**config.mk**
```make
export PLATFORM = asap7
export DESIGN_NAME = mem_access
export DESIGN_NICKNAME = d
export VERILOG_FILES = /design/src/rtl/mem_access_pkg.sv /design/src/rtl/load_align.sv /design/src/rtl/mem_access.sv
export SDC_FILE = /design/constraint.sdc
export NUM_CORES = 1
export LEC_CHECK = 0
export CORE_AREA = 1.2 1.2 18.2 21.7
export CORNER = BC
export CTS_CLUSTER_SIZE = 20
export DETAILED_ROUTE_END_ITERATION = 12
export DIE_AREA = 0 0 19.4 22.9
export DONT_BUFFER_PORTS = 1
export GPL_TIMING_DRIVEN = 0
export SLEW_MARGIN = 15
export SYNTH_ARGS = -nofsm -noshare
export SYNTH_HDL_FRONTEND = slang
export SYNTH_HIERARCHICAL = 1
export SYNTH_MINIMUM_KEEP_SIZE = 0
export SYNTH_SLANG_ARGS = --single-unit
```
**constraint.sdc**
```tcl
# times in ps, capacitances in fF
create_clock -name clk -period 500 [get_ports clk]
set_clock_uncertainty 10 [all_clocks]
set_input_delay 0 -clock clk [delete_from_list [all_inputs] [get_ports clk]]
set_output_delay 0 -clock clk [all_outputs]
set_load 10 [all_outputs]
```
**src/rtl/mem_access_pkg.sv**
```systemverilog
// Shared CPU properties for the data-memory access stage: default widths,
// funct3 size codes, FSM state encoding and small size/alignment helpers.
package mem_access_pkg;

  localparam int DATA_WIDTH_DEF     = 32;
  localparam int REG_ADDR_WIDTH_DEF = 5;

  localparam logic [2:0] F3_B  = 3'b000;
  localparam logic [2:0] F3_H  = 3'b001;
  localparam logic [2:0] F3_W  = 3'b010;
  localparam logic [2:0] F3_BU = 3'b100;
  localparam logic [2:0] F3_HU = 3'b101;

  typedef enum logic [1:0] {
    ST_IDLE = 2'd0,
    ST_REQ  = 2'd1,
    ST_WAIT = 2'd2
  } state_t;

  typedef enum logic [1:0] {
    SZ_B = 2'd0,
    SZ_H = 2'd1,
    SZ_W = 2'd2
  } size_t;

  // Any funct3 that is not a byte or half code is handled as a full word.
  function automatic size_t size_of(input logic [2:0] funct3);
    case (funct3)
      F3_B, F3_BU: size_of = SZ_B;
      F3_H, F3_HU: size_of = SZ_H;
      default:     size_of = SZ_W;
    endcase
  endfunction

  function automatic logic is_misaligned(input size_t sz, input logic [1:0] lo);
    case (sz)
      SZ_H:    is_misaligned = lo[0];
      SZ_W:    is_misaligned = |lo;
      default: is_misaligned = 1'b0;
    endcase
  endfunction

  function automatic logic [3:0] byte_enable(input size_t sz, input logic [1:0] lo);
    case (sz)
      SZ_B:    byte_enable = 4'b0001 << lo;
      SZ_H:    byte_enable = 4'b0011 << lo;
      default: byte_enable = 4'b1111;
    endcase
  endfunction

endpackage

```
**src/rtl/load_align.sv**
```systemverilog
// Load return lane select: picks the addressed byte/half from the memory
// word and sign- or zero-extends it to the full datapath width.
module load_align
  import mem_access_pkg::*;
#(
  parameter int DATA_WIDTH = DATA_WIDTH_DEF
) (
  input  logic [DATA_WIDTH-1:0] rdata,
  input  logic [2:0]            funct3,
  input  logic [1:0]            byte_off,
  output logic [DATA_WIDTH-1:0] data
);

  logic [DATA_WIDTH-1:0] shifted;
  logic                  is_unsigned;

  // Shift the addressed lane down to bit 0, then extend per size and sign.
  always_comb begin
    shifted     = rdata >> {byte_off, 3'b000};
    is_unsigned = funct3[2];
    case (size_of(funct3))
      SZ_B: begin
        if (is_unsigned) data = {{(DATA_WIDTH-8){1'b0}}, shifted[7:0]};
        else             data = {{(DATA_WIDTH-8){shifted[7]}}, shifted[7:0]};
      end
      SZ_H: begin
        if (is_unsigned) data = {{(DATA_WIDTH-16){1'b0}}, shifted[15:0]};
        else             data = {{(DATA_WIDTH-16){shifted[15]}}, shifted[15:0]};
      end
      default: data = rdata;
    endcase
  end

endmodule

```
**src/rtl/mem_access.sv**
```systemverilog
// Memory-access pipeline stage: passes ALU results through, issues aligned
// load/store requests with a req/gnt/rvalid handshake, and registers the
// writeback result.
module mem_access
  import mem_access_pkg::*;
#(
  parameter int DATA_WIDTH          = DATA_WIDTH_DEF,
  parameter int REG_FILE_ADDR_WIDTH = REG_ADDR_WIDTH_DEF
) (
  input  logic                           clk,
  input  logic                           _rst,
  input  logic                           in_valid,
  output logic                           in_ready,
  input  logic                           in_is_load,
  input  logic                           in_is_store,
  input  logic [2:0]                     in_funct3,
  input  logic [DATA_WIDTH-1:0]          in_addr,
  input  logic [DATA_WIDTH-1:0]          in_wdata,
  input  logic [REG_FILE_ADDR_WIDTH-1:0] in_rd_addr,
  input  logic                           in_reg_w_en,
  output logic                           dmem_req,
  output logic                           dmem_we,
  output logic [DATA_WIDTH-1:0]          dmem_addr,
  output logic [3:0]                     dmem_be,
  output logic [DATA_WIDTH-1:0]          dmem_wdata,
  input  logic                           dmem_gnt,
  input  logic                           dmem_rvalid,
  input  logic [DATA_WIDTH-1:0]          dmem_rdata,
  output logic                           reg_w_en_out,
  output logic [REG_FILE_ADDR_WIDTH-1:0] rd_addr_out,
  output logic [DATA_WIDTH-1:0]          reg_data_out,
  output logic                           misalign
);

  state_t                         state;
  logic [2:0]                     cap_funct3;
  logic [1:0]                     cap_off;
  logic [REG_FILE_ADDR_WIDTH-1:0] cap_rd;
  logic                           cap_w_en;
  logic                           cap_is_load;

  size_t                          req_size;
  logic                           req_misaligned;
  logic                           is_mem;
  logic [3:0]                     req_be;
  logic [DATA_WIDTH-1:0]          req_wdata;
  logic [DATA_WIDTH-1:0]          load_data;

  assign in_ready = (state == ST_IDLE);

  // Decode the incoming op: size, alignment, byte enables and lane-replicated store data.
  always_comb begin
    is_mem         = in_is_load | in_is_store;
    req_size       = size_of(in_funct3);
    req_misaligned = is_misaligned(req_size, in_addr[1:0]);
    req_be         = byte_enable(req_size, in_addr[1:0]);
    case (req_size)
      SZ_B:    req_wdata = {(DATA_WIDTH/8){in_wdata[7:0]}};
      SZ_H:    req_wdata = {(DATA_WIDTH/16){in_wdata[15:0]}};
      default: req_wdata = in_wdata;
    endcase
  end

  load_align #(
    .DATA_WIDTH(DATA_WIDTH)
  ) u_load_align (
    .rdata    (dmem_rdata),
    .funct3   (cap_funct3),
    .byte_off (cap_off),
    .data     (load_data)
  );

  // Access FSM with registered memory-request and writeback outputs.
  always_ff @(posedge clk or negedge _rst) begin
    if (!_rst) begin
      state        <= ST_IDLE;
      dmem_req     <= 1'b0;
      dmem_we      <= 1'b0;
      dmem_addr    <= {DATA_WIDTH{1'b0}};
      dmem_be      <= 4'b0000;
      dmem_wdata   <= {DATA_WIDTH{1'b0}};
      reg_w_en_out <= 1'b0;
      rd_addr_out  <= {REG_FILE_ADDR_WIDTH{1'b0}};
      reg_data_out <= {DATA_WIDTH{1'b0}};
      misalign     <= 1'b0;
      cap_funct3   <= 3'b000;
      cap_off      <= 2'b00;
      cap_rd       <= {REG_FILE_ADDR_WIDTH{1'b0}};
      cap_w_en     <= 1'b0;
      cap_is_load  <= 1'b0;
    end else begin
      misalign <= 1'b0;
      case (state)
        ST_IDLE: begin
          if (!in_valid) begin
            reg_w_en_out <= 1'b0;
          end else if (!is_mem) begin
            reg_w_en_out <= in_reg_w_en && (in_rd_addr != {REG_FILE_ADDR_WIDTH{1'b0}});
            rd_addr_out  <= in_rd_addr;
            reg_data_out <= in_addr;
          end else if (req_misaligned) begin
            misalign     <= 1'b1;
            reg_w_en_out <= 1'b0;
          end else begin
            cap_funct3   <= in_funct3;
            cap_off      <= in_addr[1:0];
            cap_rd       <= in_rd_addr;
            cap_w_en     <= in_reg_w_en;
            cap_is_load  <= in_is_load;
            dmem_req     <= 1'b1;
            dmem_we      <= in_is_store;
            dmem_addr    <= {in_addr[DATA_WIDTH-1:2], 2'b00};
            dmem_be      <= req_be;
            dmem_wdata   <= req_wdata;
            reg_w_en_out <= 1'b0;
            state        <= ST_REQ;
          end
        end
        ST_REQ: begin
          if (dmem_gnt) begin
            dmem_req <= 1'b0;
            dmem_we  <= 1'b0;
            if (cap_is_load) state <= ST_WAIT;
            else             state <= ST_IDLE;
          end else begin
            state <= ST_REQ;
          end
        end
        ST_WAIT: begin
          if (dmem_rvalid) begin
            reg_data_out <= load_data;
            reg_w_en_out <= cap_w_en && (cap_rd != {REG_FILE_ADDR_WIDTH{1'b0}});
            rd_addr_out  <= cap_rd;
            state        <= ST_IDLE;
          end else begin
            state <= ST_WAIT;
          end
        end
        default: begin
          state    <= ST_IDLE;
          dmem_req <= 1'b0;
          dmem_we  <= 1'b0;
        end
      endcase
    end
  end

endmodule

```
==> summary.txt, run 1 <==
GRT
  • GRT overflow: 0
  • Largest net degree at the start of global routing: 121
  • Vias in the first global route: 7,939
  • GRT Util Overall: 8.54%
  • First-pass GRT wire length: 4.64 mm

Place
  • Pre-CTS WS: 275 ps
  • Final HPWL DP: 2.27 mm
  • GP Congestion: 0.563
  • DP Area: 111 sq um
  • DP Cell Count: 1,001
  • Port bufs: 0

Timing
  • Rel. slew slack: 28.5%
  • Fin. max-slew vios: 0
  • Fin crit share: 59.5%
  • RSZ-0062 raised after global routing: no
  • Worst-Margin Slew: 229 ps
  • Final WS setup: 202 ps
  • Fin. Hold Viols: 86
  • Minimum clock period: 298 ps
  • Worst hold slack: -34.9 ps
  • Final Setup Violations: 0
  • Fmax: 3360 MHz
  • Setup tns final: 0 ps

Die
  • Chip Height: 22.9 um
  • # rows: 75
  • Initial Util: 29.6%
  • Core ar.: 343 sq um
  • Die width: 19.4 um
  • Die ar.: 444 sq um
  • IO Pins: 222

Layout
  • Post-route cell area: 150 sq um
  • Final non-filler cell total: 1,491
  • Nets: 1,440
  • Share of cells above drive strength 1: 51.5%
  • Area grow syn2layout: 47.7%
  • Most frequent cells in the layout: BUFx2, INVx1, DFFASRHQNx1, TIEHIx1, AO21x1
  • Commonest non-fill, non-tap cell in the layout: BUFx2
  • Antenna Cells: 0

Clock network
  • CTS Buffer Depth: 2
  • Sink Count: 121
  • Clock Latency Late Sink: 65 ps
  • CTS Buf Count: 17
  • CTS H-tree lvls: 4
  • Clk pin slew, worst setup/hold paths: 12 ps
  • CTS tree: done
  • Root Buffer Master: BUFx4

Min path
  • Min-delay worst type: input port to flip-flop
  • Hold Path Cell Cnt: 5
  • Hold Path Sink: reg_data_out[6]
  • Worst Min Path Start: dmem_rdata[6]

Routing
  • WL per Instance: 2.26 um
  • Drt pass-1 iters: 5
  • Drt drc: 0
  • Routed WL: 3.37 mm
  • Antenna-violating nets left: 0
  • DR vias: 9,530
  • Iteration-0 DRC Markers: 163
  • Via/cell ratio: 6.39

Synth
  • Simple-gate share of the synthesized area: 12.4%
  • Post-synthesis adder-cell area fraction: 0%
  • Sequential fraction of the synthesis area: 45.1%
  • Avg Inst Size Synth: 0.139 sq um
  • Synth area leader: DFFASRHQNx1
  • Main flop type after synthesis: DFFASRHQNx1
  • #FFs+latches synth: 121
  • Netlist Area Pre-Place: 102 sq um
  • Compound-gate portion of the synthesized area: 31.5%
  • Asr flop ratio synth: 100%
  • Synth Warn #: 33
  • Largest family of logic cells by synthesized area: compound AO/OA/AOI/OAI gates
  • Cell variety after synth: 40
  • Syn Inst Count: 730
  • Xor and xnor area share after synthesis: 0.158%
  • Top cell type's share of synthesized area: 45.1%
  • Ranking of synthesized cells by area: DFFASRHQNx1, AO21x1, AND2x2

Setup path
  • Slowest-stage cell, CP: DFFASRHQNx1
  • Flop2flop setup slack: 202 ps
  • Critical-path cell list: INVx1, BUFx2, INVx1, BUFx2, OA21x2, BUFx2, AO21x1, BUFx2, OAI22x1, BUFx2, BUFx2, BUFx2, AOI21x1, BUFx2
  • RR Endpoint: reg_data_out[15]
  • Reg2reg start: cap_funct3[1]
  • Crit path required time: 542 ps
  • Crit path kind: flip-flop to flip-flop
  • Worst Reg-to-Reg Cells: 14
  • Worst setup EP type: flip-flop
  • Crit path top cell by count: BUFx2
  • Critical Path Max Stage Delay: 47 ps
  • Element type at the critical path start: flip-flop
  • Crit path DAT: 339 ps
  • Top fanout value on the critical path: 10

Pwr
  • Maximum vdd ir drop: 3.33 mV
  • Pwr/cell area: 15,400 nW/um^2
  • P_int: 1230 uW
  • Register share of total power: 28.2%
  • Leakage: 0.0776 uW
  • Logic pwr share: 53.4%
  • Total power: 2310 uW
  • Clock power frac: 18.4%
  • Sw Share: 46.6%
  • Sw Pwr: 1080 uW

Outcome
  • Failing checks: negative hold slack
  • Status: complete, but fails checks

Job
  • Max Cap Viol: 0
[cells in the mapped netlist (8+ instances only)]
library cell	instances
AO22x2	10
BUFx6f	8
AOI21x1	54
AO221x1	9
OAI22x1	34
NAND2x1	29
BUFx3	8
AO22x1	20
OR3x1	9
INVx1	136
AO21x1	82
NOR2x1	10
DFFASRHQNx1	121
OA211x2	23
OA21x2	25
AND3x1	8
BUFx2	36
AND2x2	75
[layout make-up]
cell class | count | area, sq um
inverter | 138 | 6.14
clock buffer | 23 | 4.43
tap | 150 | 4.37
timing repair buffer | 458 | 33.6
multi-input combinational | 416 | 44.8
tie | 123 | 5.38
fill | 1695 | 193
sequential | 121 | 45.9
clock inverter | 9 | 0.744
buffer | 53 | 4.75
[layer usage]
metal | vias to the layer above | wire (um) | track usage [%]
M7 | - | 0 | 0
M6 | 0 | 0 | 0
M5 | 0 | 121 | 2.80
M4 | 124 | 393 | 4.60
M3 | 702 | 1730 | 17.6
M2 | 5187 | 1130 | 16.8
M1 | 3517 | - | -
[power groups by stage]
stage | clock [uW] | sequential, uW | combinational, uW
6_report | 424 | 652 | 1230
5_1_grt | 443 | 659 | 1270
4_1_cts | 430 | 650 | 1110
3_5_place_dp | 0 | 656 | 991
3_3_place_gp | 0 | 655 | 986
2_1_floorplan | 0 | 643 | 917
[cell families (layout without fill, tap and decap cells)]
group | Yosys count | in the layout
AND/OR/NAND/NOR | 141 | 141
AO/OA/AOI/OAI | 274 | 274
XOR/XNOR | 1 | 1
buffers and inverters | 191 | 681
flip-flops | 121 | 121
other | 2 | 123
[through the flow]
stage,util [%],hold WS [ps]
2_1_floorplan,-,-26.9
3_3_place_gp,32.4,-19.0
3_5_place_dp,32.4,-18.9
4_1_cts,38.4,-67.0
5_1_grt,43.7,-37.7
6_report,43.7,-34.9
[flip-flops by register name, summed over array words and instances (netlist names)]
signal,count
cap_funct3,3
cap_w_en,1
dmem_addr,30
cap_is_load,1
state,2
dmem_we,1
reg_data_out,32
reg_w_en_out,1
cap_off,2
dmem_req,1
misalign,1
dmem_be,4
cap_rd,5
rd_addr_out,5
dmem_wdata,32
[worst max-delay path by stage]
stage / startpoint / end
detailed placement: state[1] / dmem_wdata[25]
floorplan: state[1] / dmem_wdata[24]
CTS: cap_funct3[1] / reg_data_out[15]
global placement: state[1] / dmem_wdata[25]
global route: cap_funct3[1] / reg_data_out[14]
finish: cap_funct3[1] / reg_data_out[15]
[critical path, delay by kind of cell (launching register included)]
| family | cells | cell delay [ps] |
|---|---|---|
| flops | 1 | 47 |
| buf+inv | 10 | 175 |
| compound gates | 4 | 49 |
[what timing repair did]
action	4_1_cts	5_1_grt
endpoints found under the hold margin	242	124
hold buffers	207	251
setup buffers	0	0
Power figures use the tool's default switching activity.
==> run 2: changes to the inputs <==
clock period = 250 ps   (was 500 ps; I/O delays follow)
==> summary.txt, run 2 (synthesis gave the netlist of run 1 again) <==
Timing
  • Fin. Hold Viols: 91 (+5.8%)
  • Fin crit share: 97.2% (+38 points)
  • Minimum clock period: 243 ps (-54.6 ps)
  • Fmax: 4120 MHz (+22%)
  • Fin. max-slew vios: 0 (unchanged)
  • RSZ-0062 raised after global routing: yes
  • Worst-Margin Slew: 223 ps (-5.55 ps)
  • Worst hold slack: -57.5 ps (-22.7 ps)
  • Rel. slew slack: 30.2% (+1.7 points)
  • Final Setup Violations: 0 (unchanged)

Setup path
  • RR Endpoint: dmem_addr[31]
  • Worst Reg-to-Reg Cells: 10 (-4)
  • Top fanout value on the critical path: 10 (unchanged)
  • CP Launch Point: state[1]
  • Crit path DAT: 291 ps (-48 ps)
  • Slowest-stage cell, CP: DFFASRHQNx1
  • Crit path kind: flip-flop to flip-flop
  • Critical Path Max Stage Delay: 42 ps (-5 ps)
  • Crit path required time: 298 ps (-243 ps)
  • Element type at the critical path start: flip-flop
  • Worst setup path end: dmem_addr[31]
  • Reg2reg start: state[1]
  • Flop2flop setup slack: 7 ps (-195 ps)
  • Worst setup EP type: flip-flop
  • Critical-path cell list: BUFx6f, NAND2x2, INVx4, OA211x2, BUFx6f, BUFx3, AND2x2, BUFx2, AO21x1, BUFx2

Place
  • Final HPWL DP: 2.27 mm (unchanged)
  • GP Congestion: 0.563 (unchanged)
  • DP Cell Count: 1,001 (unchanged)
  • Port bufs: 0 (unchanged)
  • DP Area: 111 sq um (unchanged)

Routing
  • Iteration-0 DRC Markers: 190 (+17%)
  • M2 WL: 1.16 mm (+2.7%)
  • Drt drc: 0 (unchanged)
  • Via/cell ratio: 6.45 (+0.84%)
  • Routed wl M4: 390 um (-0.76%)
  • DR vias: 9,610 (+0.84%)
  • Routed WL: 3.45 mm (+2.1%)
  • Drt pass-1 iters: 4 (-1)
  • Antenna-violating nets left: 0 (unchanged)
  • WL per Instance: 2.31 um (+2.1%)
  • Top sig layer: M5
  • M3 routed WL: 1.76 mm (+1.8%)

Pwr
  • Maximum vdd ir drop: 6.67 mV (+100%)
  • Register share of total power: 29.5% (+1.3 points)
  • Pwr/cell area: 29,500 nW/um^2 (+91%)
  • Sw Share: 47.7% (+1.1 points)
  • P_int: 2310 uW (+87%)
  • Clock power frac: 19.1% (+0.7 points)
  • Logic pwr share: 51.4% (-2.0 points)
  • Sw Pwr: 2110 uW (+96%)
  • Leakage: 0.0767 uW (-1.2%)

Die
  • IO Pins: 222 (unchanged)
  • Die ar.: 444 sq um (unchanged)
  • Initial Util: 29.6% (unchanged)
  • # rows: 75 (unchanged)
  • Die width: 19.4 um (unchanged)
  • Core ar.: 343 sq um (unchanged)
  • Chip Height: 22.9 um (unchanged)

Layout
  • Post-route core utilization: 43.7% (unchanged)
  • Nets: 1,440 (unchanged)
  • Largest regs: dmem_wdata x32, reg_data_out x32, dmem_addr x30
  • Share of cells above drive strength 1: 51.5% (unchanged)
  • Final non-filler cell total: 1,491 (unchanged)
  • Antenna Cells: 0 (unchanged)
  • Commonest non-fill, non-tap cell in the layout: BUFx2
  • Area grow syn2layout: 47.7% (unchanged)
  • Most frequent cells in the layout: BUFx2, INVx1, DFFASRHQNx1, TIEHIx1, AO21x1
  • Post-route cell area: 150 sq um (unchanged)

GRT
  • First-pass GRT wire length: 4.63 mm (-0.22%)
  • GRT Util Overall: 8.48% (-0.057 points)
  • GRT overflow: 0 (unchanged)
  • Vias in the first global route: 7,915 (-0.30%)
  • Largest net degree at the start of global routing: 121 (unchanged)

Outcome
  • Failing checks: negative hold slack
  • Status: complete, but fails checks

Clock network
  • Clk pin slew, worst setup/hold paths: 11 ps (about the same)
  • Post-CTS Setup Inserts: 0 (unchanged)
  • CTS H-tree lvls: 4 (unchanged)
  • CTS Buf Count: 17 (unchanged)
  • Sink Count: 121 (unchanged)
  • CTS tree: done
  • CTS Buffer Depth: 2 (unchanged)
  • Clock Latency Late Sink: 64 ps (about the same)
  • Root Buffer Master: BUFx4

Min path
  • Min-delay worst type: input port to flip-flop

Job
  • Max Cap Viol: 0 (unchanged)
-- run 2: how the worst min path moves through the flow --
stage                   start               end  slack [ps]  depth (start not counted)
6_report       dmem_rdata[20]  reg_data_out[20]         -58                          3
5_1_grt        dmem_rdata[20]  reg_data_out[20]         -62                          3
4_1_cts            in_addr[8]   reg_data_out[8]         -63                          3
3_5_place_dp             _rst   reg_data_out[8]         -19                          0
3_3_place_gp             _rst      dmem_addr[5]         -19                          0
2_1_floorplan            _rst     cap_funct3[0]         -27                          0
-- run 2: layout make-up --
| class | count | area (sq um) |
|---|---|---|
| Sequential cell | 121 | 45.9 |
| Tie cell | 123 | 5.38 |
| Inverter | 138 | 6.14 |
| Clock inverter | 9 | 0.744 |
| Multi-Input combinational cell | 416 | 44.8 |
| Clock buffer | 23 | 4.43 |
| Timing Repair Buffer | 458 | 33.6 |
| Tap cell | 150 | 4.37 |
| Fill cell | 1633 | 193 |
| Buffer | 53 | 4.75 |
-- run 2: worst max-delay path: cells and delay by family (launching register included) --
kind / cells / cell delay (ps)
compound gates: 2 / 47
flops: 1 / 42
simple gates: 2 / 33
buf+inv: 6 / 99
-- run 2: stage by stage --
step | setup slack [ps] | power (uW) | TNS, ps
finish | 7.02 | 4420 | 0
global route | -2.25 | 4540 | -3.95
CTS | 3.98 | 4280 | 0
detailed placement | 25.0 | 3290 | 0
global placement | 25.2 | 3280 | 0
floorplan | 41.0 | 3120 | 0
-- run 2: repair_timing --
action                                  CTS  global route
hold endpoints to repair                242           123
hold buffers                            208           250
endpoints found under the setup margin    0             2
-- run 2: power by group through the flow --
stage	clock network (uW)	registers [uW]	logic (uW)
final	845	1300	2270
after CTS	859	1300	2120
after global placement	0	1310	1970
after floorplan	0	1290	1830
after detailed placement	0	1310	1980
after global routing	883	1320	2340
-- run 2: routing by layer --
metal	vias to the layer above	global-route usage, %
M3	760	17.6
M6	0	0
M5	0	2.69
M4	134	4.39
M1	3517	-
M2	5199	16.8
M7	-	0
